This run uses the IHP SG13G2 PDK with a modified .lib file. The gates' delay, capacitance and power values were changed, so the results differ from those of the original IHP SG13G2. The other PDK files (.lef, .gds, wire RC) are unchanged.

==> src/rtl/sl_pkg.sv <==
// sl_pkg: SL link types, word-length limits and length decode, shared by the transmitter and receiver
package sl_pkg;
  typedef enum logic [2:0] {IDLE, BIT_LOW, BIT_HIGH, STOP_LOW, STOP_HIGH} sl_tx_state_t;
  localparam int SL_MIN_BITS = 8;
  localparam int SL_MAX_BITS = 32;
  function automatic logic [5:0] sl_word_len(input logic [4:0] bc);
    return (bc > 5'd7) ? {1'b0, bc} + 6'd1 : 6'(SL_MIN_BITS);
  endfunction
endpackage

==> src/rtl/sl_transmitter_if.sv <==
// sl_transmitter_if: word handshake between a host (master) and sl_transmitter (slave)
//   tx_valid/tx_ready  valid/ready handshake
//   tx_data            payload, bit0 sent first
//   tx_bit_count       length code, decoded by sl_word_len
interface sl_transmitter_if;
  logic        tx_valid;
  logic        tx_ready;
  logic [31:0] tx_data;
  logic [4:0]  tx_bit_count;
  modport master (output tx_valid, tx_data, tx_bit_count, input tx_ready);
  modport slave (input tx_valid, tx_data, tx_bit_count, output tx_ready);
endinterface

==> src/rtl/sl_phase_timer.sv <==
// sl_phase_timer: loadable down-counter with zero flag that times each low/high line phase
//   clk, reset_n  clock, async active-low reset
//   i_load/i_val  load the count (phase length - 1)
//   o_zero        count has reached zero (last cycle of the phase)
module sl_phase_timer #(
  parameter int W = 3
) (
  input  logic         clk,
  input  logic         reset_n,
  input  logic         i_load,
  input  logic [W-1:0] i_val,
  output logic         o_zero
);
  logic [W-1:0] r_cnt;
  always_ff @(posedge clk or negedge reset_n)
    if (!reset_n) r_cnt <= '0;
    else if (i_load) r_cnt <= i_val;
    else if (!o_zero) r_cnt <= r_cnt - 1'b1;
  assign o_zero = r_cnt == '0;
endmodule

==> src/rtl/sl_transmitter.sv <==
// sl_transmitter: serialises a word LSB-first as SL low pulses, then odd parity and a stop (both lines low)
//   clk, reset_n        clock, async active-low reset
//   bus (slave)         tx_valid/tx_ready/tx_data/tx_bit_count handshake
//   inj_parity_err      only with SL_TX_PARITY_INJECT_EN: invert the parity of the accepted word
//   sl0, sl1            idle-high SL lines, driven straight from flops
//   busy, done          word in progress / last cycle of the word
module sl_transmitter
  import sl_pkg::*;
#(
  parameter int LOW_CYC  = 4,
  parameter int HIGH_CYC = 4
) (
  input  logic              clk,
  input  logic              reset_n,
  sl_transmitter_if.slave   bus,
`ifdef SL_TX_PARITY_INJECT_EN
  input  logic              inj_parity_err,
`endif
  output logic              sl0,
  output logic              sl1,
  output logic              busy,
  output logic              done
);
  localparam int TW = $clog2((LOW_CYC > HIGH_CYC) ? LOW_CYC : HIGH_CYC) + 1;
  sl_tx_state_t r_state;
  logic [5:0]   r_idx, r_n;
  logic [31:0]  r_data;
  logic         r_par, r_sl0, r_sl1;
  logic         w_zero, w_ready, w_accept, w_load, w_inj, w_par, w_nbit, w_more;
  logic [5:0]   w_n, w_nidx;
  logic [31:0]  w_mask;
  logic [TW-1:0] w_val;
`ifdef SL_TX_PARITY_INJECT_EN
  assign w_inj = inj_parity_err;
`else
  assign w_inj = 1'b0;
`endif
  assign w_n      = sl_word_len(bus.tx_bit_count);
  assign w_mask   = 32'hFFFF_FFFF >> (6'(SL_MAX_BITS) - w_n);
  assign w_par    = ~^(bus.tx_data & w_mask) ^ w_inj;
  // the last STOP_HIGH cycle doubles as an accept slot so back-to-back words keep a HIGH_CYC gap
  assign w_ready  = r_state == IDLE || (r_state == STOP_HIGH && w_zero);
  assign w_accept = bus.tx_valid && w_ready;
  assign w_nidx   = r_idx + 6'd1;
  assign w_more   = r_idx < r_n;
  assign w_nbit   = (w_nidx == r_n) ? r_par : r_data[w_nidx[4:0]];
  assign w_load   = w_accept || (w_zero && (r_state == BIT_LOW || r_state == BIT_HIGH || r_state == STOP_LOW));
  assign w_val    = (w_accept || r_state == BIT_HIGH) ? TW'(LOW_CYC - 1) : TW'(HIGH_CYC - 1);
  assign bus.tx_ready = w_ready;
  assign busy     = !w_ready;
  assign done     = r_state == STOP_HIGH && w_zero;
  assign sl0      = r_sl0;
  assign sl1      = r_sl1;
  sl_phase_timer #(.W(TW)) u_timer (
    .clk    (clk),
    .reset_n(reset_n),
    .i_load (w_load),
    .i_val  (w_val),
    .o_zero (w_zero)
  );
  always_ff @(posedge clk or negedge reset_n)
    if (!reset_n) begin
      r_state <= IDLE;
      r_idx   <= '0;
      r_n     <= '0;
      r_data  <= '0;
      r_par   <= 1'b0;
      r_sl0   <= 1'b1;
      r_sl1   <= 1'b1;
    end else if (w_accept) begin
      r_state <= BIT_LOW;
      r_idx   <= '0;
      r_n     <= w_n;
      r_data  <= bus.tx_data;
      r_par   <= w_par;
      r_sl0   <= bus.tx_data[0];
      r_sl1   <= !bus.tx_data[0];
    end else if (w_zero)
      case (r_state)
        BIT_LOW: begin
          r_state <= BIT_HIGH;
          r_sl0   <= 1'b1;
          r_sl1   <= 1'b1;
        end
        BIT_HIGH: begin
          r_idx   <= w_nidx;
          r_state <= w_more ? BIT_LOW : STOP_LOW;
          r_sl0   <= w_more && w_nbit;
          r_sl1   <= w_more && !w_nbit;
        end
        STOP_LOW: begin
          r_state <= STOP_HIGH;
          r_sl0   <= 1'b1;
          r_sl1   <= 1'b1;
        end
        default: r_state <= IDLE;
      endcase
endmodule
==> src/flat_wrapper.sv <==
// flat-port wrapper written by rule: the top's interface ports become plain ports
module sl_transmitter_flat import sl_pkg::*;
#(
  parameter int LOW_CYC  = 4,
  parameter int HIGH_CYC = 4
)
  (clk, reset_n, sl0, sl1, busy, done, bus_tx_valid, bus_tx_data, bus_tx_bit_count, bus_tx_ready);
  sl_transmitter_if bus_i ();
  input  logic clk;
  input  logic reset_n;
  output logic sl0;
  output logic sl1;
  output logic busy;
  output logic done;
  input wire logic [$bits(bus_i.tx_valid)-1:0] bus_tx_valid;
  input wire logic [$bits(bus_i.tx_data)-1:0] bus_tx_data;
  input wire logic [$bits(bus_i.tx_bit_count)-1:0] bus_tx_bit_count;
  output wire logic [$bits(bus_i.tx_ready)-1:0] bus_tx_ready;
  assign bus_i.tx_valid = bus_tx_valid;
  assign bus_i.tx_data = bus_tx_data;
  assign bus_i.tx_bit_count = bus_tx_bit_count;
  assign bus_tx_ready = bus_i.tx_ready;
  sl_transmitter #(.LOW_CYC(LOW_CYC), .HIGH_CYC(HIGH_CYC)) u_core (.clk(clk), .reset_n(reset_n), .bus(bus_i), .sl0(sl0), .sl1(sl1), .busy(busy), .done(done));
endmodule
==> config.mk <==
export PLATFORM = ihp-sg13g2
export DESIGN_NAME = sl_transmitter_flat
export DESIGN_NICKNAME = d
export VERILOG_FILES = /design/src/rtl/sl_pkg.sv /design/src/rtl/sl_transmitter_if.sv /design/src/rtl/sl_phase_timer.sv /design/src/rtl/sl_transmitter.sv /design/src/flat_wrapper.sv
export SDC_FILE = /design/constraint.sdc
export NUM_CORES = 1
export LEC_CHECK = 0
export BUFFER_PORTS_ARGS = -buffer_cell sg13g2_buf_2
export CELL_PAD_IN_SITES_DETAIL_PLACEMENT = 0
export CELL_PAD_IN_SITES_GLOBAL_PLACEMENT = 1
export CORE_UTILIZATION = 43
export DETAILED_ROUTE_END_ITERATION = 10
export LIB_FILES = /design/modified/sg13g2_stdcell_typ_1p20V_25C.lib
export PLACE_DENSITY = 0.88
export SLEW_MARGIN = 10
export SYNTH_ARGS = -nofsm -noshare
export SYNTH_HDL_FRONTEND = slang
export SYNTH_SLANG_ARGS = --single-unit
export TNS_END_PERCENT = 20
==> constraint.sdc <==
create_clock -name clk -period 1.8 [get_ports clk]
set_clock_uncertainty 0.2 [all_clocks]
set_input_delay 0 -clock clk [delete_from_list [all_inputs] [get_ports clk]]
set_output_delay 0 -clock clk [all_outputs]
set_load 0.01 [all_outputs]
==> ihp-sg13g2_excerpts/config.mk <==
# From ihp-sg13g2/config.mk (excerpt)
# A value set with ?= is a default, which the design's own settings replace.
export DONT_USE_CELLS += \
sg13g2_lgcp_1 \
sg13g2_sighold \
sg13g2_slgcp_1 \
sg13g2_dfrbp_2
export MIN_ROUTING_LAYER    ?= Metal2
export MAX_ROUTING_LAYER    ?= Metal5
==> ihp-sg13g2_excerpts/tech.lef <==
# From ihp-sg13g2/lef/sg13g2_tech.lef (excerpt)
LAYER Metal2
  TYPE ROUTING ;
  DIRECTION VERTICAL ;
  PITCH 0.48 ;
  WIDTH 0.20 ;
END Metal2
LAYER Metal3
  TYPE ROUTING ;
  DIRECTION HORIZONTAL ;
  PITCH 0.42 ;
  WIDTH 0.20 ;
END Metal3
LAYER Metal4
  TYPE ROUTING ;
  DIRECTION VERTICAL ;
  PITCH 0.48 ;
  WIDTH 0.20 ;
END Metal4
LAYER Metal5
  TYPE ROUTING ;
  DIRECTION HORIZONTAL ;
  PITCH 0.42 ;
  WIDTH 0.20 ;
END Metal5
# From ihp-sg13g2/lef/sg13g2_stdcell.lef (excerpt)
SITE CoreSite
  CLASS CORE ;
  SIZE 0.48 BY 3.78 ;
END CoreSite
==> ihp-sg13g2_excerpts/setRC.tcl <==
# From ihp-sg13g2/setRC.tcl (excerpt)
# kohm/um and pF/um, for estimates until the routed wires are extracted.
set_layer_rc -layer Metal2 -resistance 2.53519E-03 -capacitance 1.69121E-04
set_layer_rc -layer Metal3 -resistance 1.54329E-03 -capacitance 1.82832E-04
set_layer_rc -layer Metal4 -resistance 6.31424E-04 -capacitance 1.66454E-04
set_layer_rc -layer Metal5 -resistance 6.84051E-04 -capacitance 8.57431E-05
set_wire_rc -signal -resistance 2.07259E-03 -capacitance 1.73072E-04
set_wire_rc -clock -resistance 2.48603E-03 -capacitance 1.44812E-04
==> ihp-sg13g2_excerpts/modified/cells.lib <==
/* modified .lib (not the original values) */
/* An excerpt, not the whole library; the values are the modified ones that the flow read. Cells:
   for some kinds of gate, the type with the most instances after synthesis (run 1). Some cells of
   the worst setup path after synthesis (run 1) are included. Delay tables are given for some arcs
   of that path, cut to the rows and columns near its slews and loads. Where several tables fit an
   arc's edges, the slowest sets its delay; tables that set no delay on this path are left out.
   Further tables are examples, with their first few index points only. Other cells, attributes and
   tables are omitted. */
/* /design/modified/sg13g2_stdcell_typ_1p20V_25C.lib (modified) */
library (sg13g2_stdcell_typ_1p20V_25C) {
  delay_model : table_lookup;
  capacitive_load_unit (1,pf);
  leakage_power_unit : "1pW";
  time_unit : "1ns";
  voltage_unit : "1V";
  input_threshold_pct_fall : 50;
  input_threshold_pct_rise : 50;
  nom_voltage : 1.2;
  output_threshold_pct_fall : 50;
  output_threshold_pct_rise : 50;
  slew_lower_threshold_pct_fall : 20;
  slew_lower_threshold_pct_rise : 20;
  slew_upper_threshold_pct_fall : 80;
  slew_upper_threshold_pct_rise : 80;
  power_lut_template (POWER_7x7ds1) {
    variable_1 : input_transition_time;
    variable_2 : total_output_net_capacitance;
  }
  lu_table_template (TIMING_DELAY_7x7ds1) {
    variable_1 : input_net_transition;
    variable_2 : total_output_net_capacitance;
  }
  power_lut_template (passive_POWER_7x1ds1) {
    variable_1 : input_transition_time;
  }
  cell (sg13g2_a21oi_1) {
    area : 9.072;
    cell_leakage_power : 107.608;
    pin (Y) {
      direction : "output";
      function : "!((A1*A2)+B1)";
      max_capacitance : 0.3;
    }
    pin (A1) {
      direction : "input";
      capacitance : 0.00244128;
    }
    pin (A2) {
      direction : "input";
      capacitance : 0.00247009;
    }
    pin (B1) {
      direction : "input";
      capacitance : 0.00233141;
    }
  }
  cell (sg13g2_a22oi_1) {
    area : 10.8486;
    pin (Y) {
      direction : "output";
      function : "!((A1*A2)+(B1*B2))";
      max_capacitance : 0.3;
      timing () {
        related_pin : "B2";
        timing_sense : negative_unate;
        timing_type : combinational;
        when : "(A1 * !A2)";
        cell_rise (TIMING_DELAY_7x7ds1) {
          index_1 ("0.0186, 0.0966");
          index_2 ("0.001, 0.0234");
          values ( \
            "0.0767366, 0.284628", \
            "0.120448, 0.340145" \
          );
        }
      }
    }
    pin (A1) {
      direction : "input";
      capacitance : 0.00251392;
    }
    pin (A2) {
      direction : "input";
      capacitance : 0.00250751;
    }
    pin (B1) {
      direction : "input";
      capacitance : 0.00246067;
    }
    pin (B2) {
      direction : "input";
      capacitance : 0.00244247;
    }
  }
  cell (sg13g2_and2_1) {
    area : 9.072;
    cell_leakage_power : 123.849;
    pin (X) {
      direction : "output";
      function : "(A*B)";
      max_capacitance : 0.3;
    }
    pin (A) {
      direction : "input";
      capacitance : 0.00236458;
    }
    pin (B) {
      direction : "input";
      capacitance : 0.00235859;
    }
  }
  cell (sg13g2_and4_1) {
    area : 14.5152;
    pin (X) {
      direction : "output";
      function : "(A*B*C*D)";
      max_capacitance : 0.3;
      timing () {
        related_pin : "C";
        timing_sense : positive_unate;
        timing_type : combinational;
        cell_fall (TIMING_DELAY_7x7ds1) {
          index_1 ("0.0186, 0.0966");
          index_2 ("0.001, 0.0234");
          values ( \
            "0.103642, 0.186871", \
            "0.158644, 0.242966" \
          );
        }
      }
    }
    pin (A) {
      direction : "input";
      capacitance : 0.00220389;
    }
    pin (B) {
      direction : "input";
      capacitance : 0.00232108;
    }
    pin (C) {
      direction : "input";
      capacitance : 0.00231681;
    }
    pin (D) {
      direction : "input";
      capacitance : 0.00232421;
    }
  }
  cell (sg13g2_buf_1) {
    area : 7.2576;
    cell_leakage_power : 57.3648;
    pin (X) {
      direction : "output";
      function : "A";
      max_capacitance : 0.3;
    }
    pin (A) {
      direction : "input";
      capacitance : 0.00226339;
    }
  }
  cell (sg13g2_buf_16) {
    area : 45.36;
    pin (X) {
      direction : "output";
      function : "A";
      max_capacitance : 4.8;
      timing () {
        related_pin : "A";
        timing_sense : positive_unate;
        timing_type : combinational;
        cell_rise (TIMING_DELAY_7x7ds1) {
          index_1 ("0.0186, 0.0966");
          index_2 ("0.001, 0.3744, 0.624");
          values ( \
            "0.0615666, 0.142936, 0.191403", \
            "0.102971, 0.185654, 0.234018" \
          );
        }
      }
    }
    pin (A) {
      direction : "input";
      capacitance : 0.0170499;
    }
  }
  cell (sg13g2_dfrbpq_1) {
    area : 48.9888;
    cell_leakage_power : 398.202;
    pin (Q) {
      direction : "output";
      function : "IQ";
      max_capacitance : 0.3;
      timing () {
        related_pin : "CLK";
        timing_sense : non_unate;
        timing_type : rising_edge;
        cell_rise (TIMING_DELAY_7x7ds1) {
          index_1 ("0.0186, 0.0966, 0.174");
          index_2 ("0.001, 0.0234");
          values ( \
            "0.148496, 0.210478", \
            "0.184189, 0.246717", \
            "0.208574, 0.270987" \
          );
        }
      }
    }
    pin (CLK) {
      direction : "input";
      capacitance : 0.00276968;
      internal_power () {
        rise_power (passive_POWER_7x1ds1) {
          index_1 ("0.0186, 0.0966");
          values ( \
            "0.00905838, 0.00874161" \
          );
        }
      }
    }
    pin (D) {
      direction : "input";
      capacitance : 0.00141962;
    }
    pin (RESET_B) {
      direction : "input";
      capacitance : 0.00508666;
    }
    ff (IQ,IQN) {
      clear : "RESET_B'";
      clocked_on : "CLK";
      next_state : "D";
    }
  }
  cell (sg13g2_inv_1) {
    area : 5.4432;
    cell_leakage_power : 61.7431;
    pin (Y) {
      direction : "output";
      function : "!(A)";
      max_capacitance : 0.3;
      timing () {
        related_pin : "A";
        timing_sense : negative_unate;
        timing_type : combinational;
        cell_rise (TIMING_DELAY_7x7ds1) {
          index_1 ("0.0186, 0.0966");
          index_2 ("0.001, 0.0234, 0.039");
          values ( \
            "0.0287906, 0.118856, 0.179392", \
            "0.0557668, 0.178331, 0.241279" \
          );
        }
      }
    }
    pin (A) {
      direction : "input";
      capacitance : 0.0026954;
    }
  }
  cell (sg13g2_mux2_1) {
    area : 18.144;
    cell_leakage_power : 120.706;
    pin (X) {
      direction : "output";
      function : "(!S*A0)+(S*A1)";
      max_capacitance : 0.3;
      timing () {
        related_pin : "A0";
        timing_sense : positive_unate;
        timing_type : combinational;
        cell_rise (TIMING_DELAY_7x7ds1) {
          index_1 ("0.0186, 0.0966, 0.174");
          index_2 ("0.001, 0.0234");
          values ( \
            "0.068431, 0.1296", \
            "0.0991918, 0.160649", \
            "0.120124, 0.182355" \
          );
        }
      }
      internal_power () {
        related_pin : "S";
        rise_power (POWER_7x7ds1) {
          index_1 ("0.0186, 0.0966");
          index_2 ("0.001, 0.0234");
          values ( \
            "0.00671681, 0.00699845", \
            "0.00664922, 0.00691658" \
          );
        }
      }
    }
    pin (A0) {
      direction : "input";
      capacitance : 0.00291958;
    }
    pin (A1) {
      direction : "input";
      capacitance : 0.00302884;
    }
    pin (S) {
      direction : "input";
      capacitance : 0.00530283;
    }
  }
  cell (sg13g2_nand2_1) {
    area : 7.2576;
    cell_leakage_power : 49.5598;
    pin (Y) {
      direction : "output";
      function : "!(A*B)";
      max_capacitance : 0.3;
    }
    pin (A) {
      direction : "input";
      capacitance : 0.00277049;
    }
    pin (B) {
      direction : "input";
      capacitance : 0.002859;
    }
  }
  cell (sg13g2_nand4_1) {
    area : 10.8864;
    pin (Y) {
      direction : "output";
      function : "!(A*B*C*D)";
      max_capacitance : 0.3;
      timing () {
        related_pin : "B";
        timing_sense : negative_unate;
        timing_type : combinational;
        cell_fall (TIMING_DELAY_7x7ds1) {
          index_1 ("0.0186, 0.0966");
          index_2 ("0.001, 0.0234");
          values ( \
            "0.0733599, 0.256674", \
            "0.100018, 0.289662" \
          );
        }
      }
    }
    pin (A) {
      direction : "input";
      capacitance : 0.00275619;
    }
    pin (B) {
      direction : "input";
      capacitance : 0.00288993;
    }
    pin (C) {
      direction : "input";
      capacitance : 0.00290791;
    }
    pin (D) {
      direction : "input";
      capacitance : 0.00287937;
    }
  }
  cell (sg13g2_nor2_1) {
    area : 7.2576;
    cell_leakage_power : 43.1202;
    pin (Y) {
      direction : "output";
      function : "!(A+B)";
      max_capacitance : 0.3;
      timing () {
        related_pin : "B";
        timing_sense : negative_unate;
        timing_type : combinational;
        cell_fall (TIMING_DELAY_7x7ds1) {
          index_1 ("0.0966, 0.174");
          index_2 ("0.001, 0.0234");
          values ( \
            "0.061771, 0.171287", \
            "0.0779973, 0.220445" \
          );
        }
      }
    }
    pin (A) {
      direction : "input";
      capacitance : 0.00246295;
    }
    pin (B) {
      direction : "input";
      capacitance : 0.00236444;
    }
  }
  cell (sg13g2_o21ai_1) {
    area : 9.072;
    cell_leakage_power : 91.1808;
    pin (Y) {
      direction : "output";
      function : "!((A1+A2)*B1)";
      max_capacitance : 0.3;
      timing () {
        related_pin : "A2";
        timing_sense : negative_unate;
        timing_type : combinational;
        cell_fall (TIMING_DELAY_7x7ds1) {
          index_1 ("0.0186, 0.0966");
          index_2 ("0.001, 0.0234");
          values ( \
            "0.0566243, 0.192489", \
            "0.0900945, 0.242987" \
          );
        }
      }
    }
    pin (A1) {
      direction : "input";
      capacitance : 0.00249495;
    }
    pin (A2) {
      direction : "input";
      capacitance : 0.00247204;
    }
    pin (B1) {
      direction : "input";
      capacitance : 0.00237513;
    }
  }
  cell (sg13g2_or3_1) {
    area : 12.7008;
    cell_leakage_power : 125.581;
    pin (X) {
      direction : "output";
      function : "(A+B+C)";
      max_capacitance : 0.3;
      timing () {
        related_pin : "A";
        timing_sense : positive_unate;
        timing_type : combinational;
        cell_rise (TIMING_DELAY_7x7ds1) {
          index_1 ("0.0186, 0.0966");
          index_2 ("0.001, 0.0234, 0.039");
          values ( \
            "0.0794044, 0.162602, 0.216366", \
            "0.129694, 0.213377, 0.267091" \
          );
        }
      }
    }
    pin (A) {
      direction : "input";
      capacitance : 0.00194567;
    }
    pin (B) {
      direction : "input";
      capacitance : 0.00189572;
    }
    pin (C) {
      direction : "input";
      capacitance : 0.00180231;
    }
  }
  cell (sg13g2_xnor2_1) {
    area : 14.5152;
    cell_leakage_power : 95.4358;
    pin (Y) {
      direction : "output";
      function : "!(A^B)";
      max_capacitance : 0.3;
      timing () {
        related_pin : "A";
        timing_sense : non_unate;
        timing_type : combinational;
        cell_rise (TIMING_DELAY_7x7ds1) {
          index_1 ("0.0186, 0.0966, 0.174");
          index_2 ("0.001, 0.0234");
          values ( \
            "0.0505884, 0.173366", \
            "0.0762022, 0.203282", \
            "0.0921139, 0.229121" \
          );
        }
      }
      internal_power () {
        related_pin : "B";
        rise_power (POWER_7x7ds1) {
          index_1 ("0.0186, 0.0966, 0.174");
          index_2 ("0.001, 0.0234, 0.039");
          values ( \
            "0.00668191, 0.00665414, 0.00650255", \
            "0.00639867, 0.0065311, 0.00649892", \
            "0.00640336, 0.00654281, 0.00649662" \
          );
        }
      }
    }
    pin (A) {
      direction : "input";
      capacitance : 0.00584666;
    }
    pin (B) {
      direction : "input";
      capacitance : 0.00529184;
    }
  }
}
(results with the modified .lib)
Yosys cells after proc, flatten, opt, wreduce, memory -nomap -nowiden
Cells that the tools add are included.

word-level totals
  input bits = 40
  word-level logic and storage cells = 63
  output and inout bits = 5
  register bits = 53

cells by class
  bitwise logic cells = 1
  reduce and logical (&&, ||, !) cells = 21
  equal/unequal tests = 6
  shift-type cells = 1
  magnitude comparators = 3
  muxes and demuxes = 19
  add/subtract/negate cells = 4

operators by type and width
  cell                     count
  $and A32 B32 Y32         1
  $reduce_xnor A32 Y1      1
  $shr A32 B6 Y32 const A  1
  $mux W6                  4
  $mux W3                  4
  $pmux W3 S3              1
  $add A5 B1 Y6 const B    1
  $add A6 B1 Y6 const B    1
  $eq A3 B2 Y1 const B     2
  $eq A6 B6 Y1             1
  $logic_not A3 Y1         2
  $lt A5 B6 Y1 const B     1
  $lt A6 B6 Y1             1
  $mux W1                  6
  $sub A6 B6 Y6 const A    1
  $bmux W1 S5              1
  $gt A5 B3 Y1 const B     1
  $logic_and A1 B1 Y1      5
  $logic_or A1 B1 Y1       4
  $pmux W1 S2              2
  $reduce_and A2 Y1        2
  $reduce_bool A2 Y1       2
  $eq A3 B1 Y1 const B     1
  $eq A3 B3 Y1 const B     1
  other kinds (6)          8

Longest topological paths before layout
Gate-level depths: netlist (run 1).

  depth after elaboration = 9
  depth in mapped cells = 11
  depth with buffers taken out = 9

Cells and area by module
From an unflattened synthesis (run 1), not the netlist that was laid out.

unflattened totals
  cells, all modules = 423
  area total of the unflattened synthesis = 6,656.7 µm²

modules (own cells, without submodules)
  module          sequential area each (µm²)  area each (µm²)  times used  cells each
  sl_transmitter  2,449.4                     6,395.4          1           408
  sl_phase_timer  147.0                       261.2            1           15

Least setup slack after synthesis (run 1)
No wires, ideal clock.

  path kind = register to register
  from = register u_core.r_idx[0]
  to = register u_core.r_sl0, in the netlist u_core.sl0
  data required time = 1,453 ps
  path slack = -154 ps
  period minus slack after synthesis = 1,954 ps
  stages on the path, launching flop included = 12
  library setup time = 147 ps
  path buffers = 2
  arrival time = 1,607 ps
  cells stage by stage = dfrbpq_1 -> buf_16 -> nand4_1 -> buf_4 -> nor3_2 -> o21ai_1 -> a221oi_1 -> a21oi_1 -> and4_1 -> a22oi_1 -> nor2_1 -> a221oi_1

on the way
  cells in the longest elaborated chain, start to end = 8
  elaborated cells between the ends (all ways) = 10
  classes of those cells = add/sub: 1; order compare: 1; eq/ne: 1; mux: 6; reduce/logical: 1

ends and longest elaborated chain
  element                        RTL line              text
  from (decl)                    sl_transmitter.sv:26  logic [5:0] r_idx, r_n;
  from (signal assigned)         sl_transmitter.sv:86  r_idx <= w_nidx;
  $add A6 B1 Y6                  sl_transmitter.sv:44  assign w_nidx = r_idx + 6'd1;
  $bmux W1 S5                    sl_transmitter.sv:46  assign w_nbit = (w_nidx == r_n) ? r_par : r_data[w_nidx[4:0]];
  $mux W1 (implied by the code)  sl_transmitter.sv:46
  $mux W1                        sl_transmitter.sv:46
  $logic_and A1 B1 Y1 (*)        sl_transmitter.sv:88  r_sl0 <= w_more && w_nbit;
  $pmux W1 S2 (*)                sl_transmitter.sv:79  case (r_state)
  $mux W1 (*)                    sl_transmitter.sv:78  end else if (w_zero)
  $mux W1 (*)                    sl_transmitter.sv:70  end else if (w_accept) begin
  to (signal assigned)           sl_transmitter.sv:76  r_sl0 <= bus.tx_data[0];
  to (signal assigned)           sl_transmitter.sv:88
  to (decl)                      sl_transmitter.sv:28  logic r_par, r_sl0, r_sl1;

Mark *: on every way between the ends. The rest lies on a longest branch, timed or not. The select of a mux whose other input is x is not followed.
A chain may end at the register's enable or synchronous reset.

Worst setup path in the final report (run 1)
  from = register u_core.r_idx[2]
  to = register u_core.r_sl0, in the netlist u_core.sl0

The elaborated chain is that of the path after synthesis.

The excerpt's cells in the synthesized netlist (run 1)
cells by type
  cell                           count  area of all instances (µm²)
  dfrbpq_1                       53     2,596.4
  mux2_1                         33     598.8
  o21ai_1                        31     281.2
  xnor2_1                        30     435.5
  nand2_1                        29     210.5
  nor2_1                         25     181.4
  inv_1                          22     119.8
  buf_1                          16     116.1
  a21oi_1                        14     127.0
  a22oi_1                        11     119.3
  and2_1                         9      81.6
  or3_1                          6      76.2
  nand4_1                        5      54.4
  and4_1                         2      29.0
  buf_16                         1      45.4
  types not in the excerpt (18)  96     1,179.4
  all cells                      383    6,252.0

Worst setup path after synthesis (run 1), arc by arc
No wires, ideal clock.

start of the path
  path kind = register to register
  launch clock arrival = 0.0000 ns

arc by arc
  cell      pins      edges         slew at the input (ns)  fanout  load (pF)  cell delay (ns)
  dfrbpq_1  CLK -> Q  rise -> rise  0.0000                  1       0.0173     0.1851
  buf_16    A -> X    rise -> rise  0.0759                  10      0.0358     0.0996
  nand4_1   B -> Y    rise -> fall  0.0280                  1       0.0036     0.0975
  buf_4     A -> X    fall -> fall  0.0825                  8       0.0210     0.1178
  nor3_2    B -> Y    fall -> rise  0.0362                  1       0.0026     0.1108
  o21ai_1   A2 -> Y   rise -> fall  0.0884                  1       0.0024     0.0962
  a221oi_1  A1 -> Y   fall -> rise  0.0540                  2       0.0049     0.2435
  a21oi_1   B1 -> Y   rise -> fall  0.2086                  1       0.0023     0.1022
  and4_1    C -> X    fall -> fall  0.0949                  1       0.0024     0.1626
  a22oi_1   B2 -> Y   fall -> rise  0.0329                  2       0.0049     0.1216
  nor2_1    B -> Y    rise -> fall  0.1319                  1       0.0024     0.0769
  a221oi_1  B2 -> Y   fall -> rise  0.0515                  1       0.0014     0.1934

end of the path
  arrival time = 1.6073 ns
  data required time = 1.4529 ns
  path slack = -0.1544 ns

(results with the modified .lib)
==> results of run 1 <==
==> logic make-up (layout without fill, tap and decap cells) <==
| logic type | count (synthesis) | count (layout) | share of synthesized area (%) |
|---|---|---|---|
| AO/OA/AOI/OAI | 71 | 71 | 11.8 |
| XOR/XNOR | 35 | 35 | 8.13 |
| buffers and inverters | 48 | 211 | 6.38 |
| flip-flops | 53 | 53 | 41.5 |
| multiplexers | 37 | 37 | 12.0 |
| AND/OR/NAND/NOR | 139 | 139 | 20.1 |
==> area by class of cell <==
type	count	area (um^2)
timing repair buffer	175	1820
clock buffer	9	131
sequential	53	2610
multi-input combinational	282	3300
clock inverter	3	16.3
fill	740	6050
inverter	24	136
==> path summary, 6_finish.rpt <==
kind,slack [ns],depth (start not counted),to
worst max-delay path,-0.28,10,u_core.sl0
worst min-delay path,0.08,5,u_core.r_n[1]
worst max register to register,-0.28,10,u_core.sl0
worst min register to register,0.10,1,u_core.r_data[18]
max in group asynchronous,0.64,4,u_core.r_data[12]
min in group asynchronous,0.19,2,u_core.r_state[2]
==> worst reg2reg max path, stage delays in order, from the launching register on <==
cell and delay, ns:
dfrbpq_2 0.20, nand4_1 0.11, buf_2 0.13, nor3_2 0.14
o21ai_1 0.11, a221oi_1 0.32, a21oi_2 0.11, and4_1 0.15
a22oi_1 0.16, nor2_1 0.10, a221oi_1 0.20
==> power groups by stage <==
stage          clock, mW  sequential [mW]  combinational (mW)
2_1_floorplan          0             2.03                1.04
3_3_place_gp           0             2.11                1.51
3_5_place_dp           0             2.12                1.55
4_1_cts            0.504             2.10                1.64
5_1_grt            0.539             2.14                1.83
6_report           0.490             2.09                1.67
==> sequential cells by signal (all words and copies together) (netlist names) <==
name	cells
u_core.sl0	1
u_core.u_timer.r_cnt	3
u_core.r_par	1
u_core.r_idx	6
u_core.sl1	1
u_core.r_data	32
u_core.r_state	3
u_core.r_n	6
==> per-stage QoR <==
stage	instance area [um^2]	worst slack, ns	utilization (%)	std cells	hold slack [ns]
CTS	7940	-0.232	56.4	544	0.0494
floorplan	6250	-0.154	-	383	-0.108
global placement	7160	-0.224	50.9	494	-0.00403
finish	8010	-0.278	57.0	546	0.0809
detailed placement	7160	-0.253	50.9	494	-0.00422
global route	8010	-0.403	57.0	546	0.0779
==> repair_timing <==
action,CTS,global route
hold endpoints to repair,47,2
pin swaps,10,5
gates resized for setup,8,14
endpoints found under the setup margin,3,8
hold buffers,35,2
setup buffers,3,0
==> layer usage <==
metal	wire length, um	vias up	GRT usage (%)
Metal1	-	1711	-
Metal4	599	0	0.378
Metal5	0	-	0
Metal3	5070	107	10.4
Metal2	6860	1422	19.0
==> cell usage after synthesis <==
| cell | n | area [um^2] |
|---|---|---|
| buf_1 | 16 | 116 |
| or2_1 | 6 | 54.4 |
| buf_4 | 2 | 29.0 |
| buf_2 | 3 | 27.2 |
| a221oi_1 | 10 | 145 |
| nor4_1 | 4 | 43.5 |
| o21ai_1 | 31 | 281 |
| a21oi_2 | 1 | 14.5 |
| nor2_1 | 25 | 181 |
| and3_1 | 5 | 63.5 |
| dfrbpq_1 | 53 | 2600 |
| a22oi_1 | 11 | 119 |
| nor3_1 | 10 | 90.7 |
| nor3_2 | 1 | 16.3 |
| inv_2 | 2 | 14.5 |
| nand4_1 | 5 | 54.4 |
| and4_1 | 2 | 29.0 |
| a21oi_1 | 14 | 127 |
| nand3_1 | 11 | 99.8 |
| mux4_1 | 4 | 152 |
| buf_8 | 2 | 47.2 |
| inv_1 | 22 | 120 |
| buf_16 | 1 | 45.4 |
| nand3b_1 | 6 | 76.2 |
| nor2b_1 | 10 | 90.7 |
| a21o_1 | 4 | 50.8 |
| or3_1 | 6 | 76.2 |
| nand2_1 | 29 | 210 |
| nand2b_1 | 10 | 90.7 |
| xnor2_1 | 30 | 435 |
| mux2_1 | 33 | 599 |
| and2_1 | 9 | 81.6 |
| xor2_1 | 5 | 72.6 |
==> impl_results.md, run 1 <==
* Worst Setup SP: u_core.r_idx[2]
* Critical Path RT at 1.71 ns
* Sequential Power Share at 49.3%
* DIE HEIGHT at about 160 um
* Static leakage at around 370 nW
* PortBufs at 44
* Final count of negative-setup-slack endpoints at 3
* Max-fanout violation count at 0
* Failing checks: negative setup slack
* CP bufs+invs at 1
* Pwr dens at 531 nW/um^2
* Share of cells above drive strength 1 at 16.5%
* Post-Route WL at 12500 um
* Reg-to-reg startpoint: u_core.r_idx[2]
* Outcome: finished, violations left
* Worst min path class: input pin to flop
* Max Clock Freq at 481 MHz
* Die Area at 24200 um^2
* Fin crit share at 115%
* Starting DRT DRC Count at 218
* Global-route wire length before repair at 20200 um
* Max clock buf depth at 2
* Cells after Synth at 383
* Ordered list of cells on the worst path: nand4_1 -> buf_2 -> nor3_2 -> o21ai_1 -> a221oi_1 -> a21oi_2 -> and4_1 -> a22oi_1 -> nor2_1 -> a221oi_1
* Clk pwr share at a little under an eighth
* # H-tree levels at 3
* Clock root cell: buf_4
* Startpoint types: flop
* Fin worst setup slack at -0.278 ns
* Area growth syn-to-layout at 28.1%
* Clock Pin Slew Worst Setup and Hold Paths at 0.06 ns
* Drt first pass iters at 4
* Crit-path leading delay family: compound AO/OA/AOI/OAI gates
* Critical path class: flop to flop
* Hold_sp: bus_tx_bit_count[1]
* Yosys cell types at 33
* Tapcells at 0
* Clk sinks at 53
* CP max-delay cell: a221oi_1
* Initial antenna violation count at 0
* Max-cap violations at 0
* Final setup TNS at -0.621 ns
* Post-route minimum period at 2.08 ns
* Largest net degree at the start of global routing at 9
* # nets final at approximately 590
* Slew Limit Fails at 0
* Row cnt at 31
* NetSw at 1.15 mW
* Synthesized area at 6250 um^2
* Total power at ~4.3 mW
* Detailed-route via count at 3240
* Actual slew at the worst max-slew pin at 0.270 ns
* Worst slew margin at 89.2%
* RSZ-0062 raised after global routing: yes
* Syn_nets at 423
* Die X at 156 um
* Syn. warnings at 1
* Core area at 14100 um^2
* CTS tree: done
* Initial cell density of the core at 44.5%
* Switching share of total power at a little over a quarter
* Final hold violation count at 0
* VDD IR max at just over 5 mV
* Number of synthesized register bits at 53
* Cell Int Power at 3.11 mW
* Arr. time, crit path at 1.98 ns
* Detailed placer's ending HPWL at 9880 um
* Critical path's largest stage delay at 0.32 ns
* Avg Inst Size Synth at 16.3 um^2
* Wirelength per Cell at approximately 23 um
* Diode count at 0
* Worst Setup End Kind: flop
* Part of the Yosys area used for sequential elements at 41.5%
* Commonest cells after routing, fill and taps aside: buf_1 (74), buf_2 (55), dfrbpq_1 (48)
* Total track usage at between 7 and 8%
* Routed Antenna Nets at 0
* DR vias/cell at 5.93
* DR DRC count at 0
* Final Wtd Congestion at 0.507
* Most common cell after layout, fill and taps aside: buf_1
* Crit path top cell by count: a221oi_1
* CTS Buf Count at 9
* Vias in the first global route at ~3300
* Combinational Power Share at 39.2%
* Worst skew pair latency at 0.25 ns
* I/O pin count at 45
* Gr ovfl total at 0
* Worst-path fanout max at 4
(Power assumes the default switching activity.)
==> run 2: changes to the inputs <==
Settings changed: CORE_UTILIZATION 43 to 47, PLACE_DENSITY 0.88 to 0.92.
Clock period 1.8 ns to 2.3 ns, I/O delays scaled along.
(results with the modified .lib)
==> run 2 against run 1 <==
The flow now finishes without violations. Design area shrank 7.2%. Sequential power shrank 21%. Combinational power shrank 35%. Setup slack gained 0.43 ns. Routed wire length shrank 3.3%. Flip-flop and latch count is the same. Critical path type unchanged. Critical endpoint unchanged. Largest cell class unchanged. Highest routed layer is now Metal5.
==> impl_results.md, run 2 (synthesis results as in run 1) <==
* Worst reg2reg endpoint: u_core.sl0
* Detailed-route via count at 3031
* Gr ovfl total at 0
* Largest regs: u_core.r_data: 32 flops, u_core.r_idx: 6 flops, u_core.r_n: 6 flops
* Reg-to-reg startpoint: u_core.r_idx[1]
* DR vias/cell at 6.16
* Global-route wire length before repair at 19500 um
* Clock root cell: buf_4
* Tapcells at 0
* Post-layout util at a little under three fifths
* # nets final at between 500 and 600
* Worst min path class: input pin to flop
* Max-fanout violation count at 0
* Commonest cells after routing, fill and taps aside: dfrbpq_1 (52), buf_2 (45), buf_1 (39)
* Max Clock Freq at 465 MHz
* RSZ-0062 raised after global routing: no
* CTS Buf Count at 9
* Wirelength per Cell at roughly 25 um
* PortBufs at 44
* Largest net degree at the start of global routing at 9
* Slew Limit Fails at 0
* Starting DRT DRC Count at 160
* DIE HEIGHT at about 150 um
* VDD IR max at about 3.9 mV
* Fin area at between 7000 and 8000 um^2
* DRT Metal2 WL at 6400 um
* Internal reg-to-reg setup slack at approximately 0.15 ns
* Final hold violation count at 0
* Drt first pass iters at 4
* Worst slew margin at 81.5%
* Fin crit share at 93.4%
* Final setup TNS at 0 ns
* Clk sinks at 53
* Detailed placer's ending HPWL at ~9700 um
* Routed Antenna Nets at 0
* CTS tree: done
* Clock Pin Slew Worst Setup and Hold Paths at 0.06 ns
* Most common cell after layout, fill and taps aside: dfrbpq_1
* Final count of negative-setup-slack endpoints at 0
* Critical Path RT at ~2.2 ns
* Worst skew pair latency at 0.27 ns
* Post-Route WL at 12100 um
* Max-cap violations at 0
* Max clock buf depth at 2
* Outcome: finished clean
* Reg2reg path depth at 10
* Worst Setup SP: u_core.r_idx[1]
* Final std cells w/o fill at 492
* Worst Setup End Kind: flop
* Static leakage at 334 nW
* Initial antenna violation count at 0
* Critical path class: flop to flop
* Arr. time, crit path at between 2 and 2.5 ns
* Die Area at ~23000 um^2
* Placed instance area at ~6700 um^2
* Initial cell density of the core at between 40% and 50%
* DR DRC count at 0
* Startpoint types: flop
* Routed length on Metal4 at approximately 500 um
* Total track usage at 7.58%
* Core area at 13000 um^2
* Actual slew at the worst max-slew pin at approximately 0.46 ns
* Placed insts at around 440
* Final Wtd Congestion at between 0.5 and 0.6
* # H-tree levels at 3
* Worst Setup EP: u_core.sl0
* Hold slack at roughly 0.02 ns
* FILL cells at 706
* Largest Register: u_core.r_data
* Pwr dens at 420 nW/um^2
* Worst-path fanout max at 6
* Die X at approximately 150 um
* I/O pin count at 45
* Diode count at 0
* Max reg flops at 32
* Metal3 Wirelength at 5220 um
* Row cnt at 30
* Post-route minimum period at 2.15 ns
* Share of cells above drive strength 1 at around an eighth
* Vias in the first global route at 3137
* Area growth syn-to-layout at 18.8%
[run 2: cell types whose count changed in the layout (fill, tap and decap cells not counted), sizes merged]
cell         change
buf             -53
dlygate4sd3      +1
dlygate4sd2      -2
[run 2: worst min path at each step]
stage / startpoint / endpoint / cells past startpoint
after detailed placement: bus_tx_data[25] / u_core.r_data[25] / 2
after global placement: bus_tx_data[25] / u_core.r_data[25] / 2
after floorplan: reset_n / u_core.r_data[0] / 0
after global routing: bus_tx_bit_count[3] / u_core.r_n[1] / 4
final: bus_tx_bit_count[3] / u_core.r_n[1] / 4
after CTS: bus_tx_bit_count[3] / u_core.r_n[1] / 4
[run 2: per-stage QoR]
| stage | worst slack, ns | total power [mW] |
|---|---|---|
| 2_1_floorplan | 0.346 | 2.40 |
| 3_3_place_gp | 0.129 | 2.65 |
| 3_5_place_dp | -0.0243 | 2.69 |
| 4_1_cts | 0.143 | 3.13 |
| 5_1_grt | 0.0208 | 3.32 |
| 6_report | 0.151 | 3.12 |
[run 2: worst max-delay path, cell delays in order (launching register included)]
cell and delay, ns:
dfrbpq_1 0.25, nand4_1 0.13, buf_4 0.13, nor3_2 0.12, o21ai_1 0.12, a221oi_1 0.29, a21oi_1 0.11, and4_1 0.17
a22oi_1 0.16, nor2_1 0.09, a221oi_1 0.23
[run 2: final cells by class]
class	count	area [um^2]	share of cell area (%)
clock buffers	9	131	1.76
clock inverters	3	16.3	0.220
inverters	24	134	1.81
multi-input cells	282	3260	43.8
flip-flops and latches	53	2600	35.0
repair buffers	121	1290	17.4
[run 2: repair_timing]
action / 4_1_cts / 5_1_grt
resized for setup: 0 / 1
hold endpoints to repair: 49 / 0
cloned: 0 / 0
endpoints found under the setup margin: 1 / 1
setup buffers: 2 / 1
hold buffers: 36 / 0
pin swaps: 1 / 1
[run 2: where the power goes]
group	internal, mW	switching [mW]
sequential	1.47	0.178
combinational	0.602	0.474
clock	0.194	0.196
total	2.27	0.848
[run 2: layer usage]
layer | track usage (%) | up-vias | share of wire [%]
Metal1 | - | 1597 | -
Metal2 | 19.8 | 1334 | 53
Metal3 | 11.4 | 98 | 43
Metal4 | 0.0611 | 2 | 4.1
Metal5 | 0 | - | 0.0083
==> run 3: changes to the inputs <==
Settings changed: CORE_UTILIZATION 47 to 50, GPL_TIMING_DRIVEN from default to 0, PLACE_DENSITY 0.92 to 0.95.
Clock period 2.3 ns to 2.7 ns, I/O delays scaled along.
(results with the modified .lib)
==> run 3 against run 2 <==
Global-route usage is 0.58 points higher. Combinational power down 7%. Core utilization increased by 5.0 points. Design area increased by 2.0%. Non-clock buffer count up 9. Flip-flop and latch count unchanged. Worst hold slack improved by 0.033 ns. Cell count rose by 1.8%. First-iteration DRC count up 66%. Total power shrank 13%. Setup slack better by 0.10 ns. Clock-buffer cell count is the same. Critical path type unchanged. Critical endpoint unchanged. Highest routed layer unchanged.
==> impl_results.md, run 3 (synthesis results as in run 1) <==
* Worst slew margin at 82.2%
* Clk sinks at 53
* Critical Path RT at 2.60 ns
* Worst Setup End Kind: flop
* Area growth syn-to-layout at 21.2%
* Total track usage at 8.16%
* Crit path top cell by count: a221oi_1
* Critical path's largest stage delay at 0.29 ns
* Sequential Power Share at 51.2%
* Crit path depth at 11
* Clock Pin Slew Worst Setup and Hold Paths at roughly 0.060 ns
* Max Clock Freq at 408 MHz
* Ordered list of cells on the worst path: buf_16 -> buf_2 -> inv_2 -> nor4_1 -> o21ai_1 -> a221oi_1 -> a21oi_1 -> and4_1 -> a22oi_1 -> nor2_1 -> a221oi_1
* Max-fanout violation count at 0
* Startpoint types: flop
* DR vias/cell at 6.45
* # nets final at 540
* Initial antenna violation count at 0
* Hold depth at 4
* Share of cells above drive strength 1 at about an eighth
* Worst min path class: input pin to flop
* Cell Int Power at 1.97 mW
* Crit-path leading delay family: compound AO/OA/AOI/OAI gates
* Pwr dens at 359 nW/um^2
* Wirelength per Cell at 25.2 um
* Drt first pass iters at 5
* Postcts setup bufs at 0
* Critical path class: flop to flop
* Final hold violation count at 0
* Total power at 2.72 mW
* Core area at about 12000 um^2
* CTS tree: done
* Reg2reg path depth at 11
* Worst skew pair latency at 0.25 ns
* Worst-path fanout max at 8
* Post-Route WL at 12600 um
* Pre-CTS WS at around 0.11 ns
* Worst reg2reg endpoint: u_core.sl0
* Placed instance area at 6840 um^2
* Die Area at roughly 22000 um^2
* Outcome: finished clean
* Max clock buf depth at 2
* CP bufs+invs at 3
* Actual slew at the worst max-slew pin at 0.446 ns
* PortBufs at 42
* Detailed-route via count at about 3200
* Clk pwr share at 12.0%
* Gr ovfl total at 0
* DIE HEIGHT at 147 um
* Worst Setup EP: u_core.sl0
* Largest net degree at the start of global routing at 9
* CTS Buf Count at 9
* Post-route minimum period at 2.45 ns
* Routed Antenna Nets at 0
* Fin crit share at 90.7%
* I/O pin count at 45
* Commonest cells after routing, fill and taps aside: dfrbpq_1 (53), buf_2 (48), buf_1 (41)
* NetSw at approximately 0.74 mW
* Static leakage at 284 nW
* Combinational Power Share at between 30% and 40%
* Internal reg-to-reg setup slack at 0.25 ns
* Largest regs: u_core.r_data: 32 flops, u_core.r_idx: 6 flops, u_core.r_n: 6 flops
* VDD IR max at 2.96 mV
* RSZ-0062 raised after global routing: no
* Detailed placer's ending HPWL at 9960 um
* Die X at 147 um
* Arr. time, crit path at 2.35 ns
* Tapcells at 0
* Max-cap violations at 0
* Post-layout util at a little over 60%
* # H-tree levels at 3
* CP max-delay cell: a221oi_1
* DR DRC count at 0
* Starting DRT DRC Count at 265
* Worst Setup SP: u_core.r_idx[0]
* Fin worst setup slack at 0.251 ns
* Global-route wire length before repair at 20300 um
* Fin area at 7580 um^2
* Final Wtd Congestion at 0.537
* Row cnt at 29
* Vias in the first global route at approximately 3200
* Most common cell after layout, fill and taps aside: dfrbpq_1
* Clock root cell: buf_4
* Final setup TNS at 0 ns
* Max reg flops at 32
* Initial cell density of the core at 51.2%
* Final count of negative-setup-slack endpoints at 0
* Diode count at 0
* Slew Limit Fails at 0
* Switching share of total power at a little over a quarter
* Reg-to-reg startpoint: u_core.r_idx[0]
* Largest Register: u_core.r_data
## run 3: power groups by stage
| stage | sequential [mW] | clock, mW | combinational (mW) |
|---|---|---|---|
| floorplan | 1.36 | 0 | 0.692 |
| global placement | 1.40 | 0 | 0.885 |
| finish | 1.39 | 0.326 | 1.00 |
| global route | 1.42 | 0.359 | 1.10 |
| CTS | 1.39 | 0.335 | 0.988 |
| detailed placement | 1.41 | 0 | 0.942 |
## run 3: layer usage
layer	GRT usage, %	up-vias	wire length, um
Metal1	-	1620	-
Metal2	21.5	1464	6550
Metal3	12.1	143	5290
Metal4	0.215	4	770
Metal5	0	-	27
## run 3: what timing repair did
action                     4_1_cts  5_1_grt
hold endpoints to repair        42        0
hold buffers                    36        0
setup endpoints to repair        0        1
gates resized for setup          0        3
## run 3: final cells by class
type                            count  area, um^2
Buffer                             24         267
Clock buffer                        9         131
Clock inverter                      3        16.3
Fill cell                         607        4630
Inverter                           24         134
Multi-Input combinational cell    282        3260
Sequential cell                    53        2600
Timing Repair Buffer              106        1180
## run 3: through the flow
step | std cells | hold WS (ns)
after global routing | 501 | 0.0365
after detailed placement | 453 | -0.000606
after global placement | 425 | -0.00552
after floorplan | 383 | -0.108
after CTS | 501 | 0.0308
final | 501 | 0.0527
## run 3: worst min-delay path by stage
stage | startpoint | to | slack, ns
after floorplan | reset_n | u_core.r_data[0] | -0.11
after global placement | bus_tx_data[31] | u_core.r_data[31] | -0.006
after detailed placement | bus_tx_data[25] | u_core.r_data[25] | -0.0006
after CTS | bus_tx_bit_count[3] | u_core.r_n[2] | 0.03
after global routing | bus_tx_bit_count[3] | u_core.r_n[2] | 0.04
final | bus_tx_bit_count[3] | u_core.r_n[2] | 0.05
## run 3: tightest hold or removal path, cell delays in order
cell	delay [ns]
buf_2	0.07
nor2_1	0.11
or3_1	0.21
o21ai_1	0.06
